$ cat config.mk
export PLATFORM = ihp-sg13g2
export DESIGN_NAME = uart_tx_arbiter
export DESIGN_NICKNAME = d
export VERILOG_FILES = /design/src/rtl/uart_tx_arbiter.sv
export SDC_FILE = /design/constraint.sdc
export NUM_CORES = 1
export LEC_CHECK = 0
export ABC_AREA = 0
export BUFFER_PORTS_ARGS = -buffer_cell sg13g2_buf_2
export CAP_MARGIN = 20
export CORE_MARGIN = 20
export CORE_UTILIZATION = 30
export CTS_CLUSTER_DIAMETER = 150
export DETAILED_ROUTE_END_ITERATION = 8
export PLACE_DENSITY = 0.55
export SYNTH_ARGS = -nofsm -noshare
export SYNTH_HDL_FRONTEND = slang
export SYNTH_SLANG_ARGS = --single-unit
$ cat constraint.sdc
create_clock -name clk -period 1.9 [get_ports clk]
set_clock_uncertainty 0.2 [all_clocks]
set_input_delay 0.285 -clock clk [delete_from_list [all_inputs] [get_ports clk]]
set_output_delay 0.285 -clock clk [all_outputs]
set_load 0.05 [all_outputs]
$ cat src/rtl/uart_tx_arbiter.sv
// rtl/uart_tx_arbiter.sv - two-port round-robin arbiter for the shared UART transmit byte stream
// Locked multi-byte grants, burst cap, idle-lock timeout and per-port debug byte counters.
module uart_tx_arbiter #(
    parameter int unsigned MAX_BURST    = 16,
    parameter int unsigned LOCK_TIMEOUT = 1024
) (
    input  logic        clk,
    input  logic        reset,
    input  logic        req0_valid,
    input  logic [7:0]  req0_data,
    input  logic        req0_lock,
    output logic        req0_ready,
    input  logic        req1_valid,
    input  logic [7:0]  req1_data,
    input  logic        req1_lock,
    output logic        req1_ready,
    output logic        uart_out_valid,
    output logic [7:0]  uart_out_data,
    input  logic        uart_out_ready,
    output logic [1:0]  grant,
    output logic        lock_timeout,
    output logic [31:0] byte_count0,
    output logic [31:0] byte_count1
);

    typedef enum logic [1:0] {
        IDLE   = 2'd0,
        GRANT0 = 2'd1,
        GRANT1 = 2'd2
    } state_t;

    localparam logic [8:0]  BURST_LAST = 9'(MAX_BURST);
    localparam logic [15:0] IDLE_LAST  = 16'(LOCK_TIMEOUT - 1);

    state_t      state;
    state_t      state_next;
    logic        last_served;
    logic [7:0]  burst_cnt;
    logic [15:0] idle_cnt;

    logic        own_valid;
    logic        own_lock;
    logic        xfer;
    logic        burst_done;
    logic        do_release;
    logic        do_timeout;

    always_comb begin
        state_next     = state;
        own_valid      = 1'b0;
        own_lock       = 1'b0;
        uart_out_valid = 1'b0;
        uart_out_data  = 8'h00;
        req0_ready     = 1'b0;
        req1_ready     = 1'b0;
        xfer           = 1'b0;
        burst_done     = 1'b0;
        do_release     = 1'b0;
        do_timeout     = 1'b0;

        case (state)
            IDLE: begin
                // On a tie, last_served=1 favours port 0 and vice versa.
                if (req0_valid && (!req1_valid || last_served)) begin
                    state_next = GRANT0;
                end else if (req1_valid) begin
                    state_next = GRANT1;
                end
            end
            GRANT0: begin
                own_valid      = req0_valid;
                own_lock       = req0_lock;
                uart_out_valid = req0_valid;
                uart_out_data  = req0_data;
                req0_ready     = uart_out_ready;
            end
            GRANT1: begin
                own_valid      = req1_valid;
                own_lock       = req1_lock;
                uart_out_valid = req1_valid;
                uart_out_data  = req1_data;
                req1_ready     = uart_out_ready;
            end
            default: state_next = IDLE;
        endcase

        xfer       = uart_out_valid && uart_out_ready;
        burst_done = ({1'b0, burst_cnt} + 9'd1) == BURST_LAST;

        if (state != IDLE) begin
            if (xfer && (!own_lock || burst_done)) begin
                do_release = 1'b1;
            end else if (!own_valid && !own_lock) begin
                do_release = 1'b1;
            end else if (!own_valid && own_lock && idle_cnt == IDLE_LAST) begin
                do_release = 1'b1;
                do_timeout = 1'b1;
            end
        end

        if (do_release) begin
            state_next = IDLE;
        end
    end

    always_ff @(posedge clk) begin
        if (reset) begin
            state        <= IDLE;
            last_served  <= 1'b1;
            burst_cnt    <= 8'd0;
            idle_cnt     <= 16'd0;
            lock_timeout <= 1'b0;
            byte_count0  <= 32'd0;
            byte_count1  <= 32'd0;
        end else begin
            state <= state_next;

            if (xfer && state == GRANT0) begin
                byte_count0 <= byte_count0 + 32'd1;
            end
            if (xfer && state == GRANT1) begin
                byte_count1 <= byte_count1 + 32'd1;
            end

            if (do_release) begin
                last_served <= (state == GRANT1);
                burst_cnt   <= 8'd0;
                idle_cnt    <= 16'd0;
            end else if (xfer) begin
                burst_cnt <= burst_cnt + 8'd1;
                idle_cnt  <= 16'd0;
            end else if (state != IDLE && !own_valid && own_lock) begin
                // A stalled valid byte never ages the lock; only empty cycles do.
                idle_cnt <= idle_cnt + 16'd1;
            end

            if (do_timeout) begin
                lock_timeout <= 1'b1;
            end
        end
    end

    assign grant = {state == GRANT1, state == GRANT0};

endmodule

==> flow_summary.ini, run 1 <==
[status]
status = complete, but fails checks
violations = max-fanout violations

[floorplan]
tap_cells = 0
ios = 101
start_util_pct = 31.1
coreArea_sq_mm = 0.0299
fp-row-count = 45
die_w_um = 216
die_area_sq_mm = 0.0467
die_h_um = 216

[synth]
synth-seq-cells = 92
postSynthCellCount = 573
yosysTopAreaCell = dfrbpq_1
synth_top_area_share_pct = 48.5
syn_area_sq_mm = 0.00929
synth.most_common_cell = dfrbpq_1
synth.avg_cell_area_sq_um = 16.2
ys_types = 34
netlist_top_cells_area = dfrbpq_1, xnor2_1, nor2_1
yosys_warnings = 1
ys_seq_area_share_pct = 48.5
dominantRegCellSynth = dfrbpq_1
synth_common_cells = dfrbpq_1, nor2_1, inv_1

[power_and_ir_drop]
swShare_pct = 17.7
combPwrFrac_pct = 7.5
p_leak_nw = 1180
total_power_mw = 4.89
internal_power_mw = 4.02
pwr-share-clk_pct = 38.1
seqPwrFrac_pct = 54.4
p_switching_mw = 0.866
peakVddDrop_v = 0.00956
powerDensity_mw_per_mm2 = 421

[global_route]
grt_pass1_wl_mm = 28.2
track_usage_pct = 5.25
antenna_found_initial = 0
grt_overflow_total = 0
grt_max_degree = 17
grt_pass1_vias = 4464

[timing]
slew_viol_final = 0
final-setup-viol-count = 0
worst_slew_pin_slew_ns = 0.370
period_minus_slack_ns = 1.77
setup-tns-final_ns = 0
setup_ws_ns = 0.127
finalHoldViolations = 0
fmax_ghz = 0.564
relSlewSlack_pct = 85.3
drv_fanout = 1
post-route-period-util_pct = 93.3
rsz0062_at_grt = false

[detailed_routing]
wl_mm = 17.7
drt_iter0_drc = 147
dr.pass1.iters = 4
antenna_left = 0
wl_per_cell_um = 22.4
via_count = 4239
drc = 0
vias_per_cell = 5.35

[final_layout]
nets = 813
drive_gt1_share_pct = 16.4
area_growth_pct = 24.9
diodes = 0
final_cell_count_no_fill = 792

[clock_network]
cts.repair.resized = 0
clk_pin_slew_ns = 0.03
cts-hold-fix-buffers = 0
cts_tree = built
clk_root_buffer_cell = buf_8
postCtsSetupBuffers = 0
cts_buffers = 17
cts_sinks = 92
insertion_delay_ns = 0.30
htreeDepth = 4
clk_path_buf_depth = 2

[setup_path]
r2r-start = byte_count0[7]
cp-start-kind = flip-flop
cp-startpoint = state[1]
cp-endpoint = uart_out_data[3]
cp-end-kind = output port
critical_path_peak_fanout = 8
crit_type = reg -> out
cp.arrival_ns = 1.29
reg2reg_to = byte_count0[31]
ff2ff_path_depth = 6
critPathRequiredTime_ns = 1.41
reg2reg_slack_ns = 0.18

[placed_design]
pre_cts_slack_ns = 0.110
place_congestion = 0.512
numPortBuffers = 100
dp_cells = 771
hpwl_mm = 13.9

[min_path]
min_path_type = in -> reg

[flow_run]
cap_violations = 0
cell type report:
| class | count | area, sq um |
|---|---|---|
| Tie cell | 92 | 668 |
| Inverter | 45 | 245 |
| Multi-Input combinational cell | 397 | 4170 |
| Timing Repair Buffer | 145 | 1250 |
| Fill cell | 1929 | 18300 |
| Clock buffer | 17 | 749 |
| Sequential cell | 92 | 4510 |
| Clock inverter | 4 | 21.8 |
worst max-delay path: stages (launching register included):
cell and delay, ns:
dfrbpq_1 0.23, buf_2 0.14, nor2b_1 0.13, buf_1 0.19, a22oi_1 0.11, inv_1 0.05
buf_2 0.15
state kept, by name, indices dropped and copies added, names as in the netlist:
| name | cells |
|---|---|
| burst_cnt | 8 |
| byte_count0 | 32 |
| byte_count1 | 32 |
| idle_cnt | 16 |
| last_served | 1 |
| lock_timeout | 1 |
| state | 2 |
power by group through the flow:
stage	sequential, mW	combinational [mW]	clock, mW
finish	2.66	0.367	1.86
global route	2.66	0.402	1.99
CTS	2.66	0.367	1.91
detailed placement	2.68	0.365	0
global placement	2.68	0.364	0
floorplan	2.68	0.271	0
logic make-up after synthesis:
| group | count (synthesis) | share of synthesized area (%) |
|---|---|---|
| other | 1 | 0.0781 |
| multiplexers | 12 | 2.34 |
| XOR/XNOR | 59 | 9.22 |
| buffers and inverters | 83 | 6.52 |
| AO/OA/AOI/OAI | 48 | 5.58 |
| AND/OR/NAND/NOR | 278 | 27.7 |
| flip-flops | 92 | 48.5 |
per-stage QoR:
| step | utilization [%] | area, sq um | hold WS, ns |
|---|---|---|---|
| floorplan | - | 9950 | 0.0907 |
| global placement | 36.3 | 10800 | 0.0849 |
| detailed placement | 36.3 | 10800 | 0.0862 |
| CTS | 38.8 | 11600 | 0.0643 |
| global route | 38.8 | 11600 | 0.0749 |
| finish | 38.8 | 11600 | 0.0806 |
routing by layer:
metal,track usage (%),up-vias,wire (um)
Metal1,-,2369,-
Metal2,12.7,1840,9680
Metal3,8.69,30,7870
Metal4,0,0,162
Metal5,0,-,0
layout by cell type (no fill, tap or decap):
cell      instances
a21o_1            2
a21oi_1          11
a21oi_2           2
a221oi_1          9
a22oi_1           9
and2_1            5
and3_1            4
and4_1            7
buf_1            38
buf_16           16
buf_2           107
buf_8             1
dfrbpq_1         92
inv_1            49
mux2_1           12
nand2_1          40
nand2b_1          5
nand2b_2          1
nand3_1          25
nand3b_1          5
nand4_1          19
nor2_1           68
nor2b_1          14
nor3_1           41
nor3_2            1
nor4_1           18
nor4_2            2
o21ai_1          15
or2_1             6
or3_1             9
or4_1             8
tiehi            92
xnor2_1          37
xor2_1           22
worst min-delay path by stage:
stage / start / to / slack, ns / cells past startpoint
3_3_place_gp: lock_timeout / lock_timeout / 0.08 / 2
3_5_place_dp: lock_timeout / lock_timeout / 0.09 / 2
2_1_floorplan: burst_cnt[6] / burst_cnt[6] / 0.09 / 2
5_1_grt: req0_valid / byte_count0[1] / 0.07 / 4
4_1_cts: req0_valid / byte_count0[1] / 0.06 / 4
6_report: req0_valid / byte_count0[1] / 0.08 / 4
Power figures use the tool's default switching activity.
==> inputs of run 2 (changes only) <==
--- a/config.mk
+++ b/config.mk
@@ -6,13 +6,13 @@
 export NUM_CORES = 1
 export LEC_CHECK = 0
 export ABC_AREA = 0
-export BUFFER_PORTS_ARGS = -buffer_cell sg13g2_buf_2
 export CAP_MARGIN = 20
 export CORE_MARGIN = 20
 export CORE_UTILIZATION = 30
 export CTS_CLUSTER_DIAMETER = 150
 export DETAILED_ROUTE_END_ITERATION = 8
-export PLACE_DENSITY = 0.55
+export DONT_BUFFER_PORTS = 1
+export PLACE_DENSITY = 0.51
 export SYNTH_ARGS = -nofsm -noshare
 export SYNTH_HDL_FRONTEND = slang
 export SYNTH_SLANG_ARGS = --single-unit
==> run 2 against run 1 <==
The run still ends with max-fanout violations unresolved. Largest cell class unchanged. Highest routed layer unchanged. Sequential share of layout area is 0.067 points higher. Design area decreased by 0.17%. Cell count fell by 2.4%.
==> flow_summary.ini, run 2 (synthesis gave the netlist of run 1 again) <==
[timing]
final-setup-viol-count = 0
slew_viol_final = 0
setup_ws_ns = 0.0364
finalHoldViolations = 0
period_minus_slack_ns = 1.86
fmax_ghz = 0.537
drv_fanout = 1
post-route-period-util_pct = 98.1
worst_slew_pin_slew_ns = 0.369
holdWs_ns = 0.0210
rsz0062_at_grt = true
relSlewSlack_pct = 85.3
setup-tns-final_ns = 0

[setup_path]
crit_type = reg -> reg
worst_path_max_delay_cell = dlygate4sd3_1
reg2reg_slack_ns = 0.04
cp-start-kind = flip-flop
critPathRequiredTime_ns = 1.88
cp_slowest_stage_delay_ns = 0.37
critical_path_peak_fanout = 7
path_buf_inv = 2
reg2reg_to = byte_count1[16]
ff2ff_path_depth = 7
cp-startpoint = state[0]
cp.arrival_ns = 1.84
crit_family = simple AND/OR/NAND/NOR gates
r2r-start = state[0]
crit_chain = nand3b_1 > buf_4 > or4_1 > nor4_1 > xnor2_1 > nor2_1 > dlygate4sd3_1
cp-end-kind = flip-flop

[global_route]
grt_pass1_wl_mm = 29.6
grt_pass1_vias = 4323
track_usage_pct = 5.61
grt_max_degree = 63
grt_overflow_total = 0
antenna_found_initial = 0

[detailed_routing]
via_count = 4245
antenna_left = 0
drt_iter0_drc = 124
wl_per_cell_um = 25.2
wl_mm = 19.5
dr.pass1.iters = 4
drc = 0
vias_per_cell = 5.49

[floorplan]
ios = 101
die_w_um = 216
coreArea_sq_mm = 0.0299
die_h_um = 216
fp-row-count = 45
start_util_pct = 31.1
die_area_sq_mm = 0.0467
tap_cells = 0

[power_and_ir_drop]
powerDensity_mw_per_mm2 = 425
p_leak_nw = 1190
peakVddDrop_v = 0.00646

[clock_network]
clk_path_buf_depth = 2
insertion_delay_ns = 0.30
clk_pin_slew_ns = 0.03
cts_sinks = 92
htreeDepth = 4
clk_root_buffer_cell = buf_8
cts_tree = built
cts_buffers = 17

[min_path]
hold_end = last_served
holdCritStartpoint = reset
min_path_type = in -> reg
holdPathStages = 3

[final_layout]
reg_top3 = byte_count0 (32), byte_count1 (32), idle_cnt (16)
layout.cells.most_common = buf_1
drive_gt1_share_pct = 4.27
diodes = 0
area_growth_pct = 24.7
final_util_pct = 38.8
final_cell_mix = buf_1, dfrbpq_1, tiehi, nor2_1, inv_1
nets = 794
finalInstanceArea_sq_mm = 0.0116

[status]
status = complete, but fails checks
violations = max-fanout violations

[placed_design]
hpwl_mm = 13.7
numPortBuffers = 0
place_congestion = 0.513
pre_cts_slack_ns = 0.179
post_dp_cell_area_sq_mm = 0.0104

[flow_run]
cap_violations = 0
## run 2: power breakdown
group | internal (mW) | switching [mW]
sequential | 2.64 | 0.0137
clock | 1.27 | 0.601
combinational | 0.136 | 0.259
total | 4.05 | 0.874
## run 2: how the worst max path moves through the flow
stage | endpoint | slack, ns | cells past startpoint
floorplan | byte_count1[31] | 0.19 | 8
global placement | byte_count0[17] | 0.19 | 7
detailed placement | byte_count0[17] | 0.18 | 7
CTS | idle_cnt[4] | 0.02 | 2
global route | byte_count1[16] | -0.03 | 7
finish | byte_count1[16] | 0.04 | 7
## run 2: per-layer routing
metal,vias to the layer above,wire (um),track usage (%)
Metal1,2326,-,-
Metal2,1889,10800,13.8
Metal3,30,8530,9.11
Metal4,0,124,0.00955
Metal5,-,0,0
## run 2: layout make-up
cell class                 count  area, sq um
clock buffer                  17          749
timing repair buffer         126         1220
multi-input combinational    397         4180
tie                           92          668
inverter                      45          245
clock inverter                 4         21.8
fill                        1900        18300
sequential                    92         4510
## run 2: per-stage QoR
stage | power [mW] | std cells
final | 4.92 | 773
after global routing | 5.09 | 773
after CTS | 4.97 | 752
after detailed placement | 3.04 | 713
after global placement | 3.03 | 713
after floorplan | 2.95 | 664
## run 2: repair_timing
action	CTS	global route
hold endpoints to repair	75	0
setup buffers	0	5
gates resized for setup	0	2
hold buffers	18	0
endpoints found under the setup margin	0	5
## run 2: tightest hold or removal path: cells and delay by family
family	cells	cell delay, ns
compound gates	1	0.04
simple gates	2	0.15
==> inputs of run 3 (changes only) <==
--- a/config.mk
+++ b/config.mk
@@ -7,11 +7,12 @@
 export LEC_CHECK = 0
 export ABC_AREA = 0
 export CAP_MARGIN = 20
-export CORE_MARGIN = 20
+export CORE_ASPECT_RATIO = 0.6
 export CORE_UTILIZATION = 30
 export CTS_CLUSTER_DIAMETER = 150
 export DETAILED_ROUTE_END_ITERATION = 8
 export DONT_BUFFER_PORTS = 1
+export MAX_ROUTING_LAYER = Metal4
 export PLACE_DENSITY = 0.51
 export SYNTH_ARGS = -nofsm -noshare
 export SYNTH_HDL_FRONTEND = slang
==> run 3 against run 2 <==
The run still ends with max-fanout violations unresolved. Combinational power is 2% lower. Count of clock-buffer cells in the layout unchanged. Clock power about the same. Register-to-register slack improved by 0.09 ns. Utilization fell by 0.49 points. Sequential power hardly changed. Power up 0.56%. Non-clock buffer count fell by 4. Sequential share of layout area rose by 0.38 points. Critical endpoint is now byte_count0[6]. Via count rose by 2.5%. Worst setup slack better by 0.088 ns.
==> flow_summary.ini, run 3 (synthesis gave the netlist of run 1 again) <==
[floorplan]
fp-row-count = 35
die_w_um = 262
coreArea_sq_mm = 0.0300
ios = 101
tap_cells = 0
die_area_sq_mm = 0.0449
start_util_pct = 31.0
die_h_um = 171

[min_path]
holdCritStartpoint = reset
holdPathStages = 3
min_path_type = in -> reg
hold_end = last_served

[timing]
period_minus_slack_ns = 1.78
post-route-period-util_pct = 93.5
worst_slew_pin_slew_ns = 0.380
fmax_ghz = 0.563
setup-tns-final_ns = 0
finalHoldViolations = 0
slew_viol_final = 0
drv_fanout = 1
final-setup-viol-count = 0
rsz0062_at_grt = false
relSlewSlack_pct = 84.8

[placed_design]
post_dp_cell_area_sq_mm = 0.0103
place_congestion = 0.772
dp_cells = 712
hpwl_mm = 14.1
numPortBuffers = 0

[global_route]
grt_overflow_total = 0
grt_max_degree = 63
grt_pass1_wl_mm = 30.8
track_usage_pct = 8.34
gr-max-usage-layer = Metal2
metal3_usage_pct = 10.3
grt_pass1_vias = 4576
grtUsagemetal4_pct = 0
grtUsagemetal2_pct = 14.2
antenna_found_initial = 0

[clock_network]
cts_buffers = 17
clk_path_buf_depth = 2
htreeDepth = 4
cts_tree = built
cts_sinks = 92
clk_pin_slew_ns = 0.03
insertion_delay_ns = 0.30
clk_root_buffer_cell = buf_8

[setup_path]
r2r-start = state[0]
cp.arrival_ns = 1.75
critPathRequiredTime_ns = 1.88
cp-start-kind = flip-flop
crit_type = reg -> reg
cp-end-kind = flip-flop
critical_path_peak_fanout = 7
ff2ff_path_depth = 7
reg2reg_slack_ns = 0.12
reg2reg_to = byte_count0[6]

[flow_run]
cap_violations = 0

[status]
status = complete, but fails checks
violations = max-fanout violations

[final_layout]
fillers = 1926
diodes = 0
final_cell_mix = dfrbpq_1, tiehi, buf_1, nor2_1, inv_1
nets = 790
drive_gt1_share_pct = 5.33
area_growth_pct = 23.5
reg_top3 = byte_count0 (32), byte_count1 (32), idle_cnt (16)
finalInstanceArea_sq_mm = 0.0115
final_cell_count_no_fill = 769

[detailed_routing]
drc = 0
antenna_left = 0
vias_per_cell = 5.66
wl_mm = 20.4
via_count = 4350
dr.pass1.iters = 4
drt_iter0_drc = 179
wl_per_cell_um = 26.5

[power_and_ir_drop]
powerDensity_mw_per_mm2 = 431
p_leak_nw = 1200
peakVddDrop_v = 0.00380
[run 3: cell count changes in the layout (fill, tap and decap cells not counted), moves of 3 or more]
| cell | change |
|---|---|
| buf_1 | -7 |
| buf_2 | +5 |
| buf_4 | +9 |
| buf_8 | -8 |
| dlygate4sd3_1 | -3 |
[run 3: layout make-up]
cell class	count	area, sq um	share of cell area [%]
clock buffer	17	749	6.53
clock inverter	4	21.8	0.190
inverter	45	245	2.13
multi-input combinational	397	4180	36.5
sequential	92	4510	39.3
tie	92	668	5.82
timing repair buffer	122	1100	9.61
[run 3: routing by layer]
| layer | up-vias | routed length, um |
|---|---|---|
| Metal5 | - | 0 |
| Metal4 | 0 | 84 |
| Metal3 | 27 | 9800 |
| Metal2 | 2001 | 10500 |
| Metal1 | 2322 | - |
[run 3: worst max-delay path by stage]
stage / depth (start not counted) / from / end / slack (ns)
2_1_floorplan: 8 / byte_count1[6] / byte_count1[31] / 0.19
6_report: 7 / state[0] / byte_count0[6] / 0.12
5_1_grt: 8 / state[1] / idle_cnt[2] / 0.004
3_3_place_gp: 6 / uart_out_ready / byte_count1[10] / 0.16
4_1_cts: 6 / state[0] / uart_out_data[1] / 0.008
3_5_place_dp: 6 / uart_out_ready / byte_count1[9] / 0.11
[run 3: worst max-delay path: stages (launching register included)]
cell and delay [ns]:
dfrbpq_1 0.26, nand2b_2 0.13, nor3_2 0.17, buf_1 0.19, nand3_1 0.13, xor2_1 0.13
nor2_1 0.07, dlygate4sd3_1 0.38
[run 3: report_power, final]
group	internal (mW)	switching (mW)
clock	1.27	0.636
combinational	0.124	0.265
sequential	2.64	0.0132
[run 3: what timing repair did]
item / 4_1_cts / 5_1_grt
hold buffers: 15 / 0
setup buffers: 0 / 5
resized for setup: 0 / 6
endpoints found under the setup margin: 0 / 22
endpoints found under the hold margin: 74 / 0
[run 3: stage by stage]
stage,util (%),hold slack (ns),power [mW],setup WS (ns)
floorplan,-,0.0907,2.95,0.189
global placement,34.3,0.101,3.00,0.156
detailed placement,34.3,0.113,3.01,0.110
CTS,37.7,0.0150,4.97,0.00768
global route,38.3,0.0506,5.12,0.00354
finish,38.3,0.0190,4.95,0.124
